[src/rtl/uart_rx_baud.sv]
// uart_rx_baud: 8N1 UART receiver with built-in oversampling baud tick.
// Feeds received bytes to the MIPS debug-unit loader; tick is exported.
//
// Ports:
//   clk        system clock, rising edge
//   reset      async active-low reset
//   rx         serial input, idle high
//   tick       one-cycle oversampling strobe (every COUNT clocks)
//   data_out   last good byte, held until the next good frame
//   valid      one-cycle pulse when data_out is updated
//   state_leds one-hot FSM state {STOP, DATA, START, IDLE}
//   started    high while a frame is in progress
module uart_rx_baud #(
  parameter int N           = 8,
  parameter int COUNT_TICKS = 16,
  parameter int COUNT       = 326
) (
  input  logic         clk,
  input  logic         reset,
  input  logic         rx,
  output logic         tick,
  output logic [N-1:0] data_out,
  output logic         valid,
  output logic [3:0]   state_leds,
  output logic         started
);

  localparam int CW = (COUNT > 1) ? $clog2(COUNT) : 1;
  localparam int NW = (N > 1) ? $clog2(N) : 1;

  localparam logic [CW-1:0] C_LAST = CW'(COUNT - 1);
  localparam logic [3:0]    S_MID  = 4'(COUNT_TICKS / 2 - 1);
  localparam logic [3:0]    S_END  = 4'(COUNT_TICKS - 1);
  localparam logic [NW-1:0] N_LAST = NW'(N - 1);

  // One-hot encoding doubles as the LED pattern.
  typedef enum logic [3:0] {
    IDLE  = 4'b0001,
    START = 4'b0010,
    DATA  = 4'b0100,
    STOP  = 4'b1000
  } state_t;

  logic [CW-1:0] cnt;

  state_t        state, state_nx;
  logic [3:0]    s, s_nx;
  logic [NW-1:0] n, n_nx;
  logic [N-1:0]  b, b_nx;
  logic          valid_nx;
  logic          started_q;

  // Baud generator: free-running, independent of the FSM.
  always_ff @(posedge clk or negedge reset) begin
    if (!reset) begin
      cnt <= '0;
    end else if (cnt == C_LAST) begin
      cnt <= '0;
    end else begin
      cnt <= cnt + CW'(1);
    end
  end

  assign tick = (cnt == C_LAST);

  always_ff @(posedge clk or negedge reset) begin
    if (!reset) begin
      state     <= IDLE;
      s         <= '0;
      n         <= '0;
      b         <= '0;
      data_out  <= '0;
      valid     <= 1'b0;
      started_q <= 1'b0;
    end else begin
      state     <= state_nx;
      s         <= s_nx;
      n         <= n_nx;
      b         <= b_nx;
      valid     <= valid_nx;
      started_q <= (state_nx != IDLE);
      if (valid_nx) begin
        data_out <= b;
      end
    end
  end

  always_comb begin
    state_nx = state;
    s_nx     = s;
    n_nx     = n;
    b_nx     = b;
    valid_nx = 1'b0;
    unique case (state)
      IDLE: begin
        // Start edge is seen on any clock, not just ticks.
        if (!rx) begin
          state_nx = START;
          s_nx     = '0;
        end
      end
      START: begin
        if (tick) begin
          if (s == S_MID) begin
            // Mid start bit: still low means a real frame.
            if (!rx) begin
              s_nx     = '0;
              n_nx     = '0;
              state_nx = DATA;
            end else begin
              state_nx = IDLE;
            end
          end else begin
            s_nx = s + 4'd1;
          end
        end
      end
      DATA: begin
        if (tick) begin
          if (s == S_END) begin
            s_nx = '0;
            b_nx = {rx, b[N-1:1]};
            if (n == N_LAST) begin
              state_nx = STOP;
            end else begin
              n_nx = n + NW'(1);
            end
          end else begin
            s_nx = s + 4'd1;
          end
        end
      end
      STOP: begin
        if (tick) begin
          if (s == S_END) begin
            // Low stop bit is a framing error: drop the byte.
            s_nx     = '0;
            valid_nx = rx;
            state_nx = IDLE;
          end else begin
            s_nx = s + 4'd1;
          end
        end
      end
      default: begin
        state_nx = IDLE;
      end
    endcase
  end

  assign state_leds = state;
  assign started    = started_q;

endmodule

[config.mk]
export PLATFORM = asap7
export DESIGN_NAME = uart_rx_baud
export DESIGN_NICKNAME = d
export VERILOG_FILES = /design/src/rtl/uart_rx_baud.sv
export SDC_FILE = /design/constraint.sdc
export NUM_CORES = 1
export LEC_CHECK = 0
export ABC_AREA = 1
export BUFFER_PORTS_ARGS = -buffer_cell BUFx4_ASAP7_75t_R
export CORE_ASPECT_RATIO = 1.1
export CORE_MARGIN = 2
export CORE_UTILIZATION = 60
export CORNER = BC
export DETAILED_ROUTE_END_ITERATION = 6
export PLACE_DENSITY = 0.81
export SYNTH_ARGS = -nofsm -noshare
export SYNTH_HDL_FRONTEND = slang
export SYNTH_SLANG_ARGS = --single-unit
export TNS_END_PERCENT = 50
[constraint.sdc]
# times in ps, capacitances in fF
create_clock -name clk -period 420 [get_ports clk]
set_clock_uncertainty 10 [all_clocks]
set_input_delay 84 -clock clk [delete_from_list [all_inputs] [get_ports clk]]
set_output_delay 84 -clock clk [all_outputs]
set_load 0.5 [all_outputs]
==> summary.txt, run 1 <==
Run status
  • Status: finished clean

Placed design
  • Setup slack after placement: around 180 ps
  • Buffers on Ports: 17
  • Placer Congestion: 0.552
  • DP Wirelength: around 410 um

Routing
  • M4 wirelength from detailed routing: between 30 and 40 um
  • Post-route ant nets: 0
  • Pre-antenna DRT Iters: 3
  • M2 Routed Length: ~200 um
  • 1st-iter DRT viols: 36
  • WL/cell: 1.44 um
  • Vias per inst: roughly 5.8
  • # DRC: 0
  • Routed length on M3: 278 um
  • Drt total wl: between 500 and 600 um
  • Via Count: 2108

Yosys
  • Synth Cell Area: 35.3 sq um
  • Top cells by area, synth: DFFASRHQNx1 41%, NAND2x1 9.9%, OAI21x1 8.6%
  • Ys flop type: DFFASRHQNx1
  • Syn Area/Cell: 0.141 sq um
  • Gate count of the mapped netlist: 250
  • Top post-synthesis cells by count: 42 x INVx1, 40 x NAND2x1, 38 x DFFASRHQNx1
  • Share of the synthesized area in the top cell type: about two fifths
  • Synth warn: 1
  • Most frequent cell after synthesis: INVx1
  • Yosys cell types: 30
  • #FFs+latches synth: 38
  • Async set-or-reset flop fraction in the synthesized netlist: 100%
  • Post-synthesis sequential area ratio: between 40 and 50%
  • Biggest area consumer among synthesized cells: DFFASRHQNx1

GRT
  • Number of global-route vias before repair: 1948
  • First-pass GRT wire length: 906 um
  • Gr usage total: 5.04%
  • Gr ovfl total: 0
  • Largest net degree at the start of global routing: 39

Floorplanning
  • Die Ht: 12.0 um
  • Effective utilization at floorplan: ~62%
  • Die W: 11.3 um
  • CORE AREA: 56.7 sq um
  • Row count: 29
  • Die area: 136 sq um
  • I/O pins: 18

Pwr
  • Cell Int Power: between 150 and 200 uW
  • Sw Ratio: 43.0%
  • Combinational fraction of design power: 38.0%
  • Power per cell area: 8420 mW/mm^2
  • Clock share of power: 26.7%
  • Lkg Pwr: 0.0199 uW
  • Register share of total power: 35.3%
  • Worst VDD drop: roughly 2500 uV
  • P_sw: between 100 and 150 uW

Final layout
  • Multi-input logic area: 18.0 sq um
  • Fillers: 291
  • Layout Nets: 309
  • Share of layout cells above drive strength 1: 21.2%
  • Layout Utilization: 71.8%
  • ANT cells: 0
  • Area Overhead vs Synth: 15.3%
  • Register area: approximately 14 sq um

CTS
  • Clk Latency, worst-skew pair: ~40 ps
  • Post_cts resized: 0
  • Root buf cell: BUFx2
  • CTS hold repair buffers: 0
  • Clock buffer depth: 2
  • Setup bufs post-CTS: 0
  • Num CTS Buffers: 5
  • CTS clock-pin slew for the worst setup and hold paths: 29 ps
  • TritonCTS Sinks: 38
  • CTS tree: built
  • H-tree lvl count: 2

Worst setup path
  • Worst path bufs/invs: 3
  • Top fanout value on the critical path: 6
  • CP top delay family: flip-flops
  • Crit start category: register
  • Critical Path RT: between 300 and 400 ps
  • Type of the worst setup path: register to output port
  • CP max-delay cell: DFFASRHQNx1
  • Crit. End Element: output port
  • Slowest stage delay, CP: 60 ps
  • Worst Path Arrival: 188 ps
  • Crit-path cells: INVx1 > NAND2x1 > NOR2x1 > NAND3x2 > INVx1 > BUFx4
  • Most used cell, CP: INVx1

Timing
  • Worst-margin pin slew: 88.1 ps
  • Final slew viol count: 0
  • Final hold viol count: 0
  • Final min period: 282 ps
  • Setup TNS: 0 ps
  • Period Utilization, post-route: between 60% and 70%
  • Slew headroom: 72.5%
  • PnR worst setup slack: about 140 ps
  • RSZ-0062 raised after global routing: false
  • Max Freq: 3.55 GHz
  • Setup Viol. Count Final: 0

Worst hold path
  • Hold Crit Class: register to register

Flow run
  • Max-capacitance violation count: 0
cells in the final DEF, fill, tap and decap left out, types with 4 or more instances in the layout:
cell,count
AND2x2,8
AND3x1,7
AOI21x1,9
BUFx2,5
BUFx4,17
DFFASRHQNx1,38
INVx1,42
INVx4,4
NAND2x1,40
NAND2x2,6
NAND3x1,10
NOR2x1,24
NOR2x2,6
OAI21x1,26
TIEHIx1,38
final timing paths:
kind | slack, ps | to | startpoint | depth (start not counted)
min reg2reg | 24 | b[0]$_DFFE_PN0P_ | b[1]$_DFFE_PN0P_ | 1
min | 24 | b[0]$_DFFE_PN0P_ | b[1]$_DFFE_PN0P_ | 1
max in group asynchronous | 315 | state_leds[0]$_DFF_PN1_ | reset | 1
max reg2reg | 195 | b[5]$_DFFE_PN0P_ | cnt[1]$_DFF_PN0_ | 7
max | 138 | tick | cnt[0]$_DFF_PN0_ | 6
min in group asynchronous | 38 | cnt[6]$_DFF_PN0_ | reset | 1
power groups by stage:
| stage | clock network [uW] | logic [uW] | registers [uW] |
|---|---|---|---|
| after floorplan | 0 | 114 | 122 |
| after global placement | 0 | 130 | 124 |
| after detailed placement | 0 | 131 | 124 |
| after CTS | 93.2 | 131 | 121 |
| after global routing | 97.3 | 138 | 122 |
| final | 91.7 | 130 | 121 |
area by class of cell:
type | instances | share of cell area, %
multi-input cells | 157 | 44.2
flip-flops and latches | 38 | 35.4
inverters | 49 | 5.77
repair buffers | 17 | 4.26
well taps | 58 | 4.15
tie cells | 38 | 4.08
clock buffers | 7 | 1.90
clock inverters | 1 | 0.215
worst register-to-register path, stage delays in order, from the launching register on:
cell,delay [ps]
DFFASRHQNx1,60
NAND2x1,20
NOR2x1,17
NAND3x2,20
NOR2x2,18
NAND2x2,38
NAND2x1,21
OAI21x1,9
metal layers:
layer | part of all wire [%] | up-vias | track usage [%]
M7 | 0 | - | 0
M6 | 0 | 0 | 0
M5 | 2.1 | 0 | 1.30
M4 | 6.8 | 17 | 1.44
M3 | 53 | 83 | 10.4
M2 | 38 | 1170 | 11.2
M1 | - | 838 | -
metrics by stage:
step / cells / power [uW] / area, sq um / hold WS [ps]
2_1_floorplan: 287 / 237 / 36.9 / 26.9
3_3_place_gp: 357 / 254 / 39.8 / 27.2
3_5_place_dp: 357 / 255 / 39.8 / 28.2
4_1_cts: 365 / 345 / 40.7 / 26.2
5_1_grt: 365 / 357 / 40.7 / 27.2
6_report: 365 / 343 / 40.7 / 24.3
cell families (layout without fill, tap and decap cells):
logic type,Yosys count,in the layout,synth area share [%]
AND/OR/NAND/NOR,113,113,36.0
buffers and inverters,54,74,8.05
AO/OA/AOI/OAI,40,40,13.2
flip-flops,38,38,40.8
XOR/XNOR,4,4,1.82
other,1,38,0.124
sequential cells by signal (all words and copies together) (netlist names):
signal,flops
n,3
state_leds,4
s,4
b,8
started,1
valid,1
data_out,8
cnt,9
No activity file was read; power rests on OpenSTA's default activity.
==> inputs of run 2 (changes only) <==
CORE_UTILIZATION = 55   (was 60)
PLACE_DENSITY = 0.78   (was 0.81)
clock period = 240 ps   (was 420 ps; I/O delays follow)
==> summary.txt, run 2 (synthesis results as in run 1) <==
Placed design
  • Placer Congestion: 0.541
  • Setup slack after placement: 25.0 ps
  • DP Wirelength: approximately 430 um
  • Buffers on Ports: 17

Timing
  • Final hold viol count: 0
  • Period Utilization, post-route: 95.1%
  • Slew headroom: between 70% and 80%
  • Setup Viol. Count Final: 0
  • PnR worst setup slack: about 12 ps
  • Final slew viol count: 0
  • Max Freq: 4.38 GHz
  • Worst-margin pin slew: 89.1 ps
  • Setup TNS: 0 ps
  • Final min period: 228 ps
  • RSZ-0062 raised after global routing: false
  • Worst hold slack: between 2 and 3 ps

Worst setup path
  • CP max-delay cell: DFFASRHQNx1
  • Crit start category: register
  • Top fanout value on the critical path: 3
  • Crit. End Element: output port
  • Levels on crit path: 6
  • Worst r2r path cells: 8
  • Most used cell, CP: INVx1
  • Worst path bufs/invs: 3
  • Worst Path Arrival: between 150 and 200 ps
  • Slowest stage delay, CP: 48 ps
  • Critical Path RT: approximately 180 ps
  • Crit-path cells: INVx1 > NAND2x1 > NOR2x1 > NAND3x2 > INVx1 > BUFx4
  • Type of the worst setup path: register to output port
  • CP top delay family: flip-flops

Routing
  • WL/cell: 1.48 um
  • M2 Routed Length: 216 um
  • Routed length on M3: 294 um
  • Vias per inst: 5.72
  • Pre-antenna DRT Iters: 2
  • Via Count: 2151
  • Post-route ant nets: 0
  • Drt total wl: 558 um
  • # DRC: 0
  • M4 wirelength from detailed routing: 37 um
  • 1st-iter DRT viols: 84

Pwr
  • Sw Ratio: 42.2%
  • Combinational fraction of design power: between 30% and 40%
  • Lkg Pwr: 0.0210 uW
  • Power per cell area: 14600 mW/mm^2
  • Clock share of power: approximately a quarter
  • Cell Int Power: 349 uW
  • Register share of total power: a little over a third
  • Worst VDD drop: 4560 uV
  • P_sw: 255 uW

Final layout
  • Share of layout cells above drive strength 1: 23.4%
  • Layout Nets: 318
  • Most frequent cells in the layout: 42 x INVx1, 40 x NAND2x1, 38 x DFFASRHQNx1, 38 x TIEHIx1, 26 x OAI21x1
  • Largest register by flop count: cnt
  • Largest regs: cnt: 9 flops, b: 8 flops, data_out: 8 flops
  • Area Overhead vs Synth: 17.7%
  • ANT cells: 0
  • Max reg flops: 9
  • Fillers: 358
  • Commonest non-fill, non-tap cell in the layout: INVx1

Floorplanning
  • Effective utilization at floorplan: between 50% and 60%
  • CORE AREA: between 60 and 70 sq um
  • Row count: 30
  • Die W: 11.6 um
  • Die Ht: 12.4 um
  • Die area: approximately 140 sq um
  • I/O pins: 18

CTS
  • CTS hold repair buffers: 0
  • H-tree lvl count: 2
  • Num CTS Buffers: 5
  • Post_cts resized: 0
  • Clk Latency, worst-skew pair: 39 ps
  • Setup bufs post-CTS: 7
  • Root buf cell: BUFx2
  • TritonCTS Sinks: 38
  • Clock buffer depth: 2
  • CTS clock-pin slew for the worst setup and hold paths: 26 ps
  • CTS tree: built

Flow run
  • Max-capacitance violation count: 0

GRT
  • Largest net degree at the start of global routing: 39
  • First-pass GRT wire length: approximately 960 um
  • Gr ovfl total: 0
  • Number of global-route vias before repair: 2110
  • Gr usage total: 5.06%

Run status
  • Status: finished clean

Worst hold path
  • Hold Crit Class: input pin to async pin
-- run 2: path summary, 6_finish.rpt --
path                                  start                       to  slack, ps
min in group clk                         rx  state_leds[1]$_DFF_PN0_         22
hold reg to reg            b[1]$_DFFE_PN0P_         b[0]$_DFFE_PN0P_         25
setup / recovery           cnt[8]$_DFF_PN0_                     tick         12
setup reg to reg           cnt[1]$_DFF_PN0_         b[2]$_DFFE_PN0P_         18
max in group asynchronous             reset  state_leds[0]$_DFF_PN1_        170
hold / removal                        reset  data_out[5]$_DFFE_PN0P_          3
-- run 2: cell type report --
class,count,area [sq um],share of cell area [%]
tie,38,1.66,4.00
clock buffer,8,0.846,2.04
multi-input combinational,157,18.0,43.3
inverter,49,2.35,5.65
tap,60,1.75,4.21
timing repair buffer,26,2.52,6.07
sequential,38,14.4,34.7
-- run 2: power by group through the flow --
stage	sequential, uW	combinational [uW]	clock (uW)
after floorplan	214	200	0
after global placement	217	234	0
after detailed placement	217	235	0
after CTS	211	236	160
after global routing	214	248	168
final	212	234	159
-- run 2: layer usage --
metal | GRT usage [%] | share of wire [%] | up-vias
M7 | 0 | 0 | -
M6 | 0 | 0 | 0
M5 | 1.32 | 1.8 | 0
M4 | 1.63 | 6.6 | 16
M3 | 10.7 | 53 | 74
M2 | 10.9 | 39 | 1204
M1 | - | - | 857
-- run 2: per-stage QoR --
stage               cell area [sq um]  total power (uW)  cells  util (%)
floorplan                        36.9               414    287         -
global placement                 40.1               451    361      65.5
detailed placement               40.1               452    361      65.5
CTS                              41.5               608    376      67.8
global route                     41.5               629    376      67.8
finish                           41.5               604    376      67.8
-- run 2: worst reg2reg max path: cells and delay by family (launching register included) --
family | cells | stage delay, ps
and+or+nand+nor | 6 | 121
DFF | 1 | 49
buffers and inverters | 1 | 20
AOI/OAI and AO/OA | 1 | 8
